$ cat config.mk
export PLATFORM = asap7
export DESIGN_NAME = dmem_arbiter_flat
export DESIGN_NICKNAME = d
export VERILOG_FILES = /design/src/rtl/dmem_arbiter_if.sv /design/src/rtl/dmem_arbiter.sv /design/src/flat_wrapper.sv
export SDC_FILE = /design/constraint.sdc
export NUM_CORES = 1
export LEC_CHECK = 0
export BUFFER_PORTS_ARGS = -buffer_cell BUFx2_ASAP7_75t_R
export CAP_MARGIN = 40
export CORE_AREA = 0.5 0.5 5.7 9.6
export CORNER = TC
export DETAILED_ROUTE_END_ITERATION = 8
export DIE_AREA = 0 0 6.2 10.1
export PLACE_DENSITY = 0.86
export SYNTH_ARGS = -nofsm -noshare
export SYNTH_HDL_FRONTEND = slang
export SYNTH_SLANG_ARGS = --single-unit
$ cat constraint.sdc
# times in ps, capacitances in fF
create_clock -name Clk -period 279 [get_ports Clk]
set_input_delay 13.95 -clock Clk [delete_from_list [all_inputs] [get_ports Clk]]
set_output_delay 13.95 -clock Clk [all_outputs]
set_load 0.5 [all_outputs]
$ cat src/rtl/dmem_arbiter_if.sv
// Bundle of the two requester ports and the data-memory port seen by dmem_arbiter.
// The slave modport is the arbiter's view; master is the requesters' and memory's view.
interface dmem_arbiter_if #(
    parameter int W = 8,
    parameter int A = 8
);
    logic         req0_valid;
    logic         req0_write;
    logic [A-1:0] req0_addr;
    logic [W-1:0] req0_wdata;
    logic         req0_lock;
    logic         req0_ready;
    logic         rsp0_valid;
    logic [W-1:0] rsp0_data;

    logic         req1_valid;
    logic         req1_write;
    logic [A-1:0] req1_addr;
    logic [W-1:0] req1_wdata;
    logic         req1_lock;
    logic         req1_ready;
    logic         rsp1_valid;
    logic [W-1:0] rsp1_data;

    logic         mem_we;
    logic [A-1:0] mem_addr;
    logic [W-1:0] mem_wdata;
    logic [W-1:0] mem_rdata;

    modport slave (
        input  req0_valid, req0_write, req0_addr, req0_wdata, req0_lock,
        output req0_ready, rsp0_valid, rsp0_data,
        input  req1_valid, req1_write, req1_addr, req1_wdata, req1_lock,
        output req1_ready, rsp1_valid, rsp1_data,
        output mem_we, mem_addr, mem_wdata,
        input  mem_rdata
    );

    modport master (
        output req0_valid, req0_write, req0_addr, req0_wdata, req0_lock,
        input  req0_ready, rsp0_valid, rsp0_data,
        output req1_valid, req1_write, req1_addr, req1_wdata, req1_lock,
        input  req1_ready, rsp1_valid, rsp1_data,
        input  mem_we, mem_addr, mem_wdata,
        output mem_rdata
    );
endinterface

$ cat src/rtl/dmem_arbiter.sv
// Two-port round-robin arbiter in front of the single-port 256x8 data memory,
// with a bounded burst lock and one-cycle registered load responses.
module dmem_arbiter #(
    parameter int W         = 8,
    parameter int A         = 8,
    parameter int MAX_BURST = 4
) (
    input  logic           Clk,
    input  logic           Reset,
    dmem_arbiter_if.slave  bus
);
    localparam int CW = $clog2(MAX_BURST + 1);

    typedef enum logic [1:0] {
        ST_ARB   = 2'd0,
        ST_LOCK0 = 2'd1,
        ST_LOCK1 = 2'd2
    } state_e;

    state_e        state_q, state_d;
    logic          last_q, last_d;        // 1: port 1 was granted most recently
    logic [CW-1:0] cnt_q, cnt_d;
    logic [CW:0]   cnt_inc;
    logic          grant0, grant1;

    logic          rsp0_valid_q, rsp1_valid_q;
    logic [W-1:0]  rsp0_data_q, rsp1_data_q;

    assign cnt_inc = {1'b0, cnt_q} + (CW+1)'(1);

    // NOTE: every variable gets a default at the top of the block so that no
    // path leaves it unassigned and no latch is inferred.
    always_comb begin
        state_d = state_q;
        last_d  = last_q;
        cnt_d   = cnt_q;
        grant0  = 1'b0;
        grant1  = 1'b0;

        if (!Reset) begin
            state_d = state_q;
        end else if (state_q == ST_LOCK0 && bus.req0_valid) begin
            grant0  = 1'b1;
            last_d  = 1'b0;
            cnt_d   = cnt_inc[CW-1:0];
            state_d = (bus.req0_lock && cnt_inc < (CW+1)'(MAX_BURST)) ? ST_LOCK0 : ST_ARB;
        end else if (state_q == ST_LOCK1 && bus.req1_valid) begin
            grant1  = 1'b1;
            last_d  = 1'b1;
            cnt_d   = cnt_inc[CW-1:0];
            state_d = (bus.req1_lock && cnt_inc < (CW+1)'(MAX_BURST)) ? ST_LOCK1 : ST_ARB;
        end else begin
            // Plain arbitration, also taken in the same cycle an owner lets go.
            state_d = ST_ARB;
            cnt_d   = '0;
            if (bus.req0_valid && (!bus.req1_valid || last_q)) begin
                grant0 = 1'b1;
            end else if (bus.req1_valid) begin
                grant1 = 1'b1;
            end

            if (grant0) begin
                last_d = 1'b0;
                if (bus.req0_lock && MAX_BURST > 1) begin
                    state_d = ST_LOCK0;
                    cnt_d   = CW'(1);
                end
            end else if (grant1) begin
                last_d = 1'b1;
                if (bus.req1_lock && MAX_BURST > 1) begin
                    state_d = ST_LOCK1;
                    cnt_d   = CW'(1);
                end
            end
        end
    end

    assign bus.req0_ready = grant0;
    assign bus.req1_ready = grant1;
    assign bus.mem_we     = (grant0 && bus.req0_write) || (grant1 && bus.req1_write);
    assign bus.mem_addr   = grant0 ? bus.req0_addr  : (grant1 ? bus.req1_addr  : '0);
    assign bus.mem_wdata  = grant0 ? bus.req0_wdata : (grant1 ? bus.req1_wdata : '0);

    // NOTE: state is updated with non-blocking assignments so every register
    // samples pre-edge values regardless of statement order.
    always_ff @(posedge Clk or negedge Reset) begin
        if (!Reset) begin
            state_q <= ST_ARB;
            last_q  <= 1'b1;
            cnt_q   <= '0;
        end else begin
            state_q <= state_d;
            last_q  <= last_d;
            cnt_q   <= cnt_d;
        end
    end

    // NOTE: the response data registers are reset too, since their value is
    // architecturally visible (held between loads) and must read 0 after reset.
    always_ff @(posedge Clk or negedge Reset) begin
        if (!Reset) begin
            rsp0_valid_q <= 1'b0;
            rsp1_valid_q <= 1'b0;
            rsp0_data_q  <= '0;
            rsp1_data_q  <= '0;
        end else begin
            rsp0_valid_q <= grant0 && !bus.req0_write;
            rsp1_valid_q <= grant1 && !bus.req1_write;
            if (grant0 && !bus.req0_write) rsp0_data_q <= bus.mem_rdata;
            if (grant1 && !bus.req1_write) rsp1_data_q <= bus.mem_rdata;
        end
    end

    assign bus.rsp0_valid = rsp0_valid_q;
    assign bus.rsp1_valid = rsp1_valid_q;
    assign bus.rsp0_data  = rsp0_data_q;
    assign bus.rsp1_data  = rsp1_data_q;
endmodule

$ cat src/flat_wrapper.sv
// flat-port wrapper written by rule: the top's interface ports become plain ports
module dmem_arbiter_flat 
#(
    parameter int W         = 8,
    parameter int A         = 8,
    parameter int MAX_BURST = 4
)
  (Clk, Reset, bus_req0_valid, bus_req0_write, bus_req0_addr, bus_req0_wdata, bus_req0_lock, bus_req0_ready, bus_rsp0_valid, bus_rsp0_data, bus_req1_valid, bus_req1_write, bus_req1_addr, bus_req1_wdata, bus_req1_lock, bus_req1_ready, bus_rsp1_valid, bus_rsp1_data, bus_mem_we, bus_mem_addr, bus_mem_wdata, bus_mem_rdata);
  dmem_arbiter_if #(.W(W), .A(A)) bus_i ();
  input  logic Clk;
  input  logic Reset;
  input wire logic [$bits(bus_i.req0_valid)-1:0] bus_req0_valid;
  input wire logic [$bits(bus_i.req0_write)-1:0] bus_req0_write;
  input wire logic [$bits(bus_i.req0_addr)-1:0] bus_req0_addr;
  input wire logic [$bits(bus_i.req0_wdata)-1:0] bus_req0_wdata;
  input wire logic [$bits(bus_i.req0_lock)-1:0] bus_req0_lock;
  output wire logic [$bits(bus_i.req0_ready)-1:0] bus_req0_ready;
  output wire logic [$bits(bus_i.rsp0_valid)-1:0] bus_rsp0_valid;
  output wire logic [$bits(bus_i.rsp0_data)-1:0] bus_rsp0_data;
  input wire logic [$bits(bus_i.req1_valid)-1:0] bus_req1_valid;
  input wire logic [$bits(bus_i.req1_write)-1:0] bus_req1_write;
  input wire logic [$bits(bus_i.req1_addr)-1:0] bus_req1_addr;
  input wire logic [$bits(bus_i.req1_wdata)-1:0] bus_req1_wdata;
  input wire logic [$bits(bus_i.req1_lock)-1:0] bus_req1_lock;
  output wire logic [$bits(bus_i.req1_ready)-1:0] bus_req1_ready;
  output wire logic [$bits(bus_i.rsp1_valid)-1:0] bus_rsp1_valid;
  output wire logic [$bits(bus_i.rsp1_data)-1:0] bus_rsp1_data;
  output wire logic [$bits(bus_i.mem_we)-1:0] bus_mem_we;
  output wire logic [$bits(bus_i.mem_addr)-1:0] bus_mem_addr;
  output wire logic [$bits(bus_i.mem_wdata)-1:0] bus_mem_wdata;
  input wire logic [$bits(bus_i.mem_rdata)-1:0] bus_mem_rdata;
  assign bus_i.req0_valid = bus_req0_valid;
  assign bus_i.req0_write = bus_req0_write;
  assign bus_i.req0_addr = bus_req0_addr;
  assign bus_i.req0_wdata = bus_req0_wdata;
  assign bus_i.req0_lock = bus_req0_lock;
  assign bus_req0_ready = bus_i.req0_ready;
  assign bus_rsp0_valid = bus_i.rsp0_valid;
  assign bus_rsp0_data = bus_i.rsp0_data;
  assign bus_i.req1_valid = bus_req1_valid;
  assign bus_i.req1_write = bus_req1_write;
  assign bus_i.req1_addr = bus_req1_addr;
  assign bus_i.req1_wdata = bus_req1_wdata;
  assign bus_i.req1_lock = bus_req1_lock;
  assign bus_req1_ready = bus_i.req1_ready;
  assign bus_rsp1_valid = bus_i.rsp1_valid;
  assign bus_rsp1_data = bus_i.rsp1_data;
  assign bus_mem_we = bus_i.mem_we;
  assign bus_mem_addr = bus_i.mem_addr;
  assign bus_mem_wdata = bus_i.mem_wdata;
  assign bus_i.mem_rdata = bus_mem_rdata;
  dmem_arbiter #(.W(W), .A(A), .MAX_BURST(MAX_BURST)) u_core (.Clk(Clk), .Reset(Reset), .bus(bus_i));
endmodule
==> impl_metrics.env, run 1 <==
export IMPL_ys_flop_type="DFFASRHQNx1"
export IMPL_cp_end_kind="output port"
export IMPL_path_cells="INVx2 > MAJx2 > OA211x2 > AO22x2 > BUFx3"
export IMPL_dpl_worst_slack_ps=38.4
export IMPL_grt_max_degree=25
export IMPL_synth_adder_area_share_pct=0.648
export IMPL_die_h_um=10.1
export IMPL_synth_cells=145
export IMPL_p_per_area_nw_per_um2=8760
export IMPL_place_hpwl_um=346
export IMPL_synthArstFlopShare_pct=100
export IMPL_placed_cells=314
export IMPL_clock_latency_ps=50
export IMPL_drt_first_pass_iters=2
export IMPL_numCtsBuffers=3
export IMPL_nets=330
export IMPL_path_class="reg2out"
export IMPL_viasPerCell=5.52
export IMPL_io_buffer_count=84
export IMPL_initial_utilization_pct=44.3
export IMPL_peakVddDrop_mv=2.81
export IMPL_finalMaxSlewViolations=0
export IMPL_ys_seq_area_share_pct=44.9
export IMPL_vias=1916
export IMPL_wl_um=484
export IMPL_status="complete, no violations"
export IMPL_placedInstanceArea_um2=28.7
export IMPL_num_antenna_cells=0
export IMPL_holdWs_ps=1.36
export IMPL_power_uw=277
export IMPL_final_common_cell="BUFx2"
export IMPL_final_antenna_net_count=0
export IMPL_final_setup_viol_count=0
export IMPL_cts_tree="done"
export IMPL_grt_pass1_wl_um=786
export IMPL_syn_cell_area_um2=20.3
export IMPL_grt_ovfl_total=0
export IMPL_hold_viol_final=0
export IMPL_cp_arrival_ps=260
export IMPL_clock_path_buffers=2
export IMPL_path_buf_inv=2
export IMPL_layout_drive_gt1_share_pct=61.2
export IMPL_slowest_delay_ps=71
export IMPL_area_delta_synth_final_pct=55.9
export IMPL_fp_dieW_um=6.20
export IMPL_worst_pin_slew_ps=83.1
export IMPL_max_freq_ghz=3.65
export IMPL_r2r_end="u_core.bus.rsp0_data[0]"
export IMPL_min_period_ps=274
export IMPL_worst_slack_ps=4.93
export IMPL_reg2regPathDepth=6
export IMPL_die_area_um2=62.6
export IMPL_regToRegSetupSlack_ps=15
export IMPL_critPathSlowestCell="DFFASRHQNx1"
export IMPL_finish_instance_area_um2=31.6
export IMPL_cts_root_buf="BUFx2"
export IMPL_track_usage_pct=9.93
export IMPL_yosysWarnings=1
export IMPL_fin_util_pct=69.1
export IMPL_hp_class="in2async"
export IMPL_max_cap_viol_count=0
export IMPL_place_congestion=0.530
export IMPL_rsz0062_at_grt="yes"
export IMPL_crit_required_ps=265
export IMPL_period_share_pct=98.2
export IMPL_cp_top_family="compound AO/OA/AOI/OAI gates"
export IMPL_drt_initial_drc_count=20
export IMPL_leakagePower_nw=23.7
export IMPL_htreeDepth=1
export IMPL_synth_comb_area_leader="compound AO/OA/AOI/OAI gates"
export IMPL_drc=0
export IMPL_final_cell_mix="91 x BUFx2, 28 x INVx1, 24 x DFFASRHQNx1, 24 x TIEHIx1, 23 x BUFx3"
export IMPL_io_pins=85
export IMPL_wire_per_inst_um=1.39
export IMPL_synth_simple_area_share_pct=13.8
export IMPL_final_instance_count_excl_fill=347
export IMPL_relSlewSlack_pct=74.0
export IMPL_cp_max_fo=6
export IMPL_synth_cell_types=28
export IMPL_cts_clk_slew_worst_paths_ps=42
export IMPL_clock_skew_ps=5.28
export IMPL_setup_tns_ps=0
export IMPL_regToRegStartpoint="u_core.state_q[1]"
export IMPL_row_count=33
export IMPL_avgSynthCellArea_um2=0.140
export IMPL_coreArea_um2=45.7
export IMPL_synth_xor_xnor_area_share_pct=0
export IMPL_synth_compound_area_share_pct=29.2
export IMPL_cp_start_kind="flop"
export IMPL_grt_pass1_vias=1853
export IMPL_clock_sinks=24
export IMPL_synth_seq_cells=24
sequential cells by signal (all words and copies together), names as in the netlist:
signal / count
u_core.bus.rsp0_data: 8
u_core.bus.rsp0_valid: 1
u_core.bus.rsp1_data: 8
u_core.bus.rsp1_valid: 1
u_core.cnt_q: 3
u_core.last_q: 1
u_core.state_q: 2
per-layer routing:
layer	track usage (%)	wire, µm	up-vias
M1	-	-	740
M2	19.5	142	979
M3	21.9	249	159
M4	2.80	66	38
M5	3.94	26	0
M6	0	0	0
M7	0	0	-
how the worst max path moves through the flow:
stage | from | endpoint | slack (ps) | cells past startpoint
5_1_grt | u_core.state_q[1] | bus_mem_addr[2] | -4 | 6
3_5_place_dp | u_core.state_q[1] | bus_mem_addr[1] | 38 | 5
6_report | u_core.state_q[1] | bus_mem_wdata[4] | 5 | 5
4_1_cts | u_core.state_q[0] | bus_mem_addr[1] | 2 | 4
3_3_place_gp | u_core.state_q[1] | u_core.bus.rsp0_data[0] | 41 | 5
2_1_floorplan | u_core.state_q[1] | u_core.bus.rsp0_data[0] | 68 | 6
worst min-delay path, stage by stage:
cell	delay, ps
BUFx2	14
BUFx2	26
BUFx2	32
layout make-up:
cell class                      instances  area (µm²)
Tap cell                               66        1.92
Sequential cell                        24        9.10
Tie cell                               24        1.05
Clock inverter                          1      0.0729
Inverter                               31        1.44
Fill cell                             221        14.1
Multi-Input combinational cell         86        9.20
Timing Repair Buffer                  112        8.57
Clock buffer                            3       0.219
logic make-up after synthesis:
group,count (synthesis)
AOI/OAI and AO/OA,51
adders and majority gates,1
other,1
DFF,24
buffers and inverters,37
and+or+nand+nor,31
Yosys cell counts (2+ instances only):
cell         number  area, µm²
AND3x1            4      0.350
BUFx6f            5      0.729
NAND2x1           2      0.175
OAI21x1           3      0.350
OA21x2            2      0.204
DFFASRHQNx1      24       9.10
AND2x2           14       1.22
AO21x2            7      0.714
OA211x2           2      0.233
AO22x2           17       2.48
OR2x2             5      0.437
INVx1            28       1.22
OR3x1             2      0.175
AO32x1            2      0.233
AO21x1           15       1.31
power breakdown:
part / switching (mW) / internal, mW
clock: 0.0309 / 0.0127
sequential: 0.00718 / 0.103
combinational: 0.0485 / 0.0745
total: 0.0865 / 0.190
timing repair:
| item | CTS | global route |
|---|---|---|
| hold buffers | 21 | 0 |
| setup buffers | 3 | 2 |
| gates resized for setup | 2 | 17 |
| hold endpoints to repair | 24 | 0 |
| endpoints found under the setup margin | 18 | 17 |
| pin swaps | 1 | 1 |
| cloned | 3 | 0 |
(Power assumes the default switching activity.)
==> inputs of run 2 (changes only) <==
Settings changed: CTS_BUF_LIST set to BUFx8_ASAP7_75t_R BUFx16f_ASAP7_75t_R.
==> impl_metrics.env, run 2 (synthesis gave the netlist of run 1 again) <==
export IMPL_status="complete, no violations"
export IMPL_max_freq_ghz=3.72
export IMPL_final_antenna_net_count=0
export IMPL_row_count=33
export IMPL_hold_viol_final=0
export IMPL_clock_skew_ps=2.10
export IMPL_wire_per_inst_um=1.36
export IMPL_min_period_ps=269
export IMPL_leakagePower_nw=22.5
export IMPL_die_area_um2=62.6
export IMPL_layout_drive_gt1_share_pct=59.6
export IMPL_clock_latency_ps=46
export IMPL_cp_max_fo=7
export IMPL_peakVddDrop_mv=3.64
export IMPL_finalMaxSlewViolations=0
export IMPL_coreArea_um2=45.7
export IMPL_p_per_area_nw_per_um2=9700
export IMPL_track_usage_pct=9.34
export IMPL_final_cell_mix="96 x BUFx2, 28 x INVx1, 24 x DFFASRHQNx1, 24 x TIEHIx1, 17 x AO22x2"
export IMPL_io_buffer_count=84
export IMPL_htreeDepth=1
export IMPL_wl_um=457
export IMPL_initial_utilization_pct=44.3
export IMPL_top_layer_used="M5"
export IMPL_num_antenna_cells=0
export IMPL_final_common_cell="BUFx2"
export IMPL_cp_start_kind="flop"
export IMPL_clock_path_buffers=2
export IMPL_path_class="reg2out"
export IMPL_final_setup_viol_count=0
export IMPL_drt_first_pass_iters=4
export IMPL_wl_m3_um=227
export IMPL_worst_pin_slew_ps=80.7
export IMPL_place_congestion=0.530
export IMPL_grt_pass1_wl_um=737
export IMPL_io_pins=85
export IMPL_grt_pass1_vias=1779
export IMPL_rsz0062_at_grt="no"
export IMPL_cp_arrival_ps=255
export IMPL_clock_sinks=24
export IMPL_drt_initial_drc_count=37
export IMPL_die_h_um=10.1
export IMPL_drc=0
export IMPL_wl_m4_um=60
export IMPL_cts_clk_slew_worst_paths_ps=18
export IMPL_area_delta_synth_final_pct=52.1
export IMPL_grt_ovfl_total=0
export IMPL_wl_m2_um=138
export IMPL_crit_required_ps=265
export IMPL_holdWs_ps=5.74
export IMPL_place_hpwl_um=346
export IMPL_cts_tree="done"
export IMPL_cp_end_kind="output port"
export IMPL_vias=1853
export IMPL_fp_dieW_um=6.20
export IMPL_cts_root_buf="BUFx8"
export IMPL_setup_tns_ps=0
export IMPL_max_cap_viol_count=0
export IMPL_relSlewSlack_pct=74.8
export IMPL_hp_class="in2reg"
export IMPL_nets=319
export IMPL_grt_max_degree=25
export IMPL_viasPerCell=5.51
export IMPL_numCtsBuffers=3
export IMPL_period_share_pct=96.4
==> run 2: final cells by class <==
type / count / area (µm²)
fillers: 235 / 14.9
flip-flops and latches: 24 / 9.10
clock inverters: 1 / 0.0729
tie cells: 24 / 1.05
multi-input cells: 86 / 9.20
inverters: 31 / 1.44
clock buffers: 3 / 0.525
well taps: 66 / 1.92
repair buffers: 101 / 7.49
==> run 2: power breakdown <==
part	switching, mW	total, mW	internal, mW
sequential	0.00728	0.111	0.104
combinational	0.0466	0.117	0.0700
clock	0.0329	0.0711	0.0382
total	0.0868	0.299	0.212
==> run 2: timing repair <==
item,in CTS,in global routing
pin swaps,0,1
gates resized for setup,0,3
gates cloned,1,2
endpoints found under the hold margin,22,0
hold buffers,12,0
setup buffers,0,3
setup endpoints to repair,17,17
==> run 2: final timing paths <==
| kind | end | depth (start not counted) | from | slack [ps] |
|---|---|---|---|---|
| max | bus_mem_wdata[4] | 5 | u_core.state_q[1] | 10 |
| min reg2reg | u_core.bus.rsp0_data[0] | 2 | u_core.bus.rsp0_data[0] | 72 |
| min in group asynchronous | u_core.state_q[0] | 3 | Reset | 9 |
| max reg2reg | u_core.bus.rsp1_data[4] | 6 | u_core.state_q[1] | 25 |
| max in group asynchronous | u_core.bus.rsp1_data[1] | 3 | Reset | 235 |
| min | u_core.bus.rsp1_data[2] | 3 | bus_mem_rdata[2] | 6 |
==> run 2: stage by stage <==
step                      total power, mW  setup slack [ps]  cells  cell area [µm²]  utilization [%]
final                               0.299              10.1    336             30.8             67.4
after global routing                0.308              3.07    336             30.8             67.4
after CTS                           0.295             0.794    331             30.3             66.2
after detailed placement            0.222              38.4    314             28.7             62.7
after global placement              0.220              40.9    314             28.7             62.7
after floorplan                     0.181              67.5    168             21.3                -
==> run 2: metal layers <==
layer	vias to the layer above	GRT usage, %
M7	-	0
M4	38	3.01
M2	960	17.9
M1	718	-
M3	137	19.6
M6	0	0
M5	0	4.96
==> run 2: critical path, cell delays in order (launching register included) <==
cell	delay (ps)
DFFASRHQNx1	64
INVx2	15
MAJx2	38
OA211x2	43
AO22x2	29
BUFx2	18
==> inputs of run 3 (changes only) <==
Settings changed: ABC_AREA set to 1, CELL_PAD_IN_SITES_DETAIL_PLACEMENT set to 0, CELL_PAD_IN_SITES_GLOBAL_PLACEMENT set to 1, CORE_AREA 0.5 0.5 5.7 9.6 to 0.5 0.5 8.3 14.3, DIE_AREA 0 0 6.2 10.1 to 0 0 8.8 14.8, PLACE_DENSITY 0.86 to 0.67.
==> impl_metrics.env, run 3 <==
export IMPL_area_delta_synth_final_pct=49.2
export IMPL_relSlewSlack_pct=60.9
export IMPL_violations="negative setup slack"
export IMPL_row_count=50
export IMPL_clock_path_buffers=2
export IMPL_power_frac_comb_pct=47.0
export IMPL_crit_top_cell="NAND2x2"
export IMPL_avgSynthCellArea_um2=0.127
export IMPL_rsz0062_at_grt="yes"
export IMPL_dpl_worst_slack_ps=16.8
export IMPL_critPathSlowestCell="DFFASRHQNx1"
export IMPL_htreeDepth=1
export IMPL_cp_end_kind="output port"
export IMPL_die_h_um=14.8
export IMPL_final_instance_count_excl_fill=434
export IMPL_status="complete, but fails checks"
export IMPL_seqPwrFrac_pct=33.7
export IMPL_r2r_end="u_core.bus.rsp0_data[7]"
export IMPL_syn_cell_area_um2=25.7
export IMPL_ys_seq_area_share_pct=35.4
export IMPL_leakagePower_nw=27.5
export IMPL_clock_sinks=24
export IMPL_placed_cells=407
export IMPL_nets=384
export IMPL_p_int_uw=229
export IMPL_synth_top_area_share_pct=35.4
export IMPL_cp_max_fo=9
export IMPL_post_synth_top_count_cell="INVx1"
export IMPL_final_antenna_net_count=0
export IMPL_period_share_pct=101
export IMPL_wl_um=612
export IMPL_drt_first_pass_iters=4
export IMPL_synth_top_area_cell="DFFASRHQNx1"
export IMPL_grt_ovfl_total=0
export IMPL_synth_adder_area_share_pct=0
export IMPL_drc=0
export IMPL_ys_flop_type="DFFASRHQNx1"
export IMPL_slowest_delay_ps=61
export IMPL_p_sw_share_pct=35.8
export IMPL_finalMaxSlewViolations=0
export IMPL_yosys_top_cells_area="DFFASRHQNx1 35%, OAI22x1 11%, INVx1 10%"
export IMPL_max_freq_ghz=3.54
export IMPL_wl_m3_um=356
export IMPL_synth_xor_xnor_area_share_pct=0.625
export IMPL_io_buffer_count=84
export IMPL_final_cell_mix="77 x BUFx2, 59 x INVx1, 34 x BUFx3"
export IMPL_cts_tree="done"
export IMPL_clock_skew_ps=1.94
export IMPL_initial_utilization_pct=24.6
export IMPL_max_cap_viol_count=0
export IMPL_regToRegSetupSlack_ps=16
export IMPL_path_class="reg2out"
export IMPL_io_pins=85
export IMPL_regToRegStartpoint="u_core.state_q[0]"
export IMPL_synth_cells=202
export IMPL_grt_pass1_vias=2194
export IMPL_track_usage_pct=6.12
export IMPL_viasPerCell=4.83
export IMPL_final_common_cell="BUFx2"
export IMPL_synth_simple_area_share_pct=20.7
export IMPL_numCtsBuffers=3
export IMPL_cp_arrival_ps=268
export IMPL_path_cells="BUFx6f > NAND2x2 > NOR2x1 > OAI21x1 > NAND2x2 > BUFx12f > OAI22x1 > BUFx3"
export IMPL_cts_clk_slew_worst_paths_ps=17
export IMPL_wl_m2_um=175
export IMPL_num_antenna_cells=0
export IMPL_worstSetupStartpoint="u_core.state_q[0]"
export IMPL_peakVddDrop_mv=2.76
export IMPL_worst_pin_slew_ps=125
export IMPL_synthTopCellsByCount="59 x INVx1, 28 x NAND2x1, 24 x DFFASRHQNx1"
export IMPL_fp_dieW_um=8.80
export IMPL_clock_latency_ps=46
export IMPL_die_area_um2=130
export IMPL_cp_start_kind="flop"
export IMPL_grt_max_degree=27
export IMPL_synth_comb_area_leader="compound AO/OA/AOI/OAI gates"
export IMPL_layout_drive_gt1_share_pct=40.1
export IMPL_crit_required_ps=265
export IMPL_drt_initial_drc_count=24
export IMPL_synthArstFlopShare_pct=100
export IMPL_cts_root_buf="BUFx8"
export IMPL_cp_endpoint="bus_mem_we"
export IMPL_place_congestion=0.548
export IMPL_synth_compound_area_share_pct=26.3
export IMPL_place_hpwl_um=504
export IMPL_p_sw_uw=128
export IMPL_hold_viol_final=0
export IMPL_vias=2097
export IMPL_wire_per_inst_um=1.41
export IMPL_wl_m4_um=23
export IMPL_p_clk_share_pct=19.3
export IMPL_reg2regPathDepth=9
export IMPL_coreArea_um2=104
export IMPL_synth_seq_cells=24
export IMPL_synth_cell_types=25
export IMPL_grt_pass1_wl_um=990
export IMPL_yosysWarnings=1
export IMPL_p_per_area_nw_per_um2=9290
export IMPL_min_period_ps=282
export IMPL_power_uw=356
export IMPL_final_setup_viol_count=12
export IMPL_worst_slack_ps=-3.28
export IMPL_hp_class="in2reg"
## run 3: repair_timing
item,4_1_cts,5_1_grt
setup endpoints to repair,18,17
endpoints found under the hold margin,21,0
setup buffers,5,9
gates resized for setup,24,0
pin swaps,3,4
hold buffers,10,0
## run 3: power groups by stage
stage	clock (mW)	combinational, mW	sequential, mW
2_1_floorplan	0	0.100	0.122
3_3_place_gp	0	0.151	0.123
3_5_place_dp	0	0.152	0.123
4_1_cts	0.0701	0.165	0.120
5_1_grt	0.0723	0.179	0.121
6_report	0.0686	0.167	0.120
## run 3: worst max-delay path: cells and delay by family (launching register included)
kind / cells / cell delay (ps)
AOI/OAI and AO/OA: 2 / 34
buffers and inverters: 3 / 72
DFF: 1 / 61
and+or+nand+nor: 3 / 47
## run 3: cell families after synthesis
kind of cell	count (synthesis)
buf+inv	74
compound gates	54
simple gates	48
flops	24
xor+xnor	1
other cells	1
## run 3: metrics by stage
step                      hold slack (ps)  instance area, µm²  util, %  TNS, ps
after global routing                 7.38                38.3     36.8     -141
after CTS                            4.45                37.5     36.0    -38.3
final                                4.90                38.3     36.8    -18.1
after detailed placement             18.7                35.2     33.8        0
after global placement               18.5                35.2     33.8        0
after floorplan                     -12.7                26.7        -        0
## run 3: layer usage
metal  GRT usage [%]  vias up
M6                 0        0
M2              10.2     1063
M4             0.987       74
M5              3.70        2
M3              14.5      104
M1                 -      854
M7                 0        -
## run 3: layout make-up
cell class                      count  area (µm²)
Tap cell                          100        2.92
Timing Repair Buffer              117        9.58
Tie cell                           24        1.05
Clock buffer                        3       0.525
Inverter                           63        2.86
Sequential cell                    24        9.10
Fill cell                         606        65.9
Multi-Input combinational cell    103        12.3
## run 3: how the worst min path moves through the flow
stage,start,end,slack (ps),cells after the start
global route,bus_req0_lock,u_core.state_q[0],7,4
finish,bus_req0_lock,u_core.state_q[0],5,4
detailed placement,Reset,u_core.state_q[1],19,1
CTS,bus_req0_lock,u_core.state_q[0],4,4
global placement,Reset,u_core.state_q[1],18,1
floorplan,Reset,u_core.last_q,-13,0
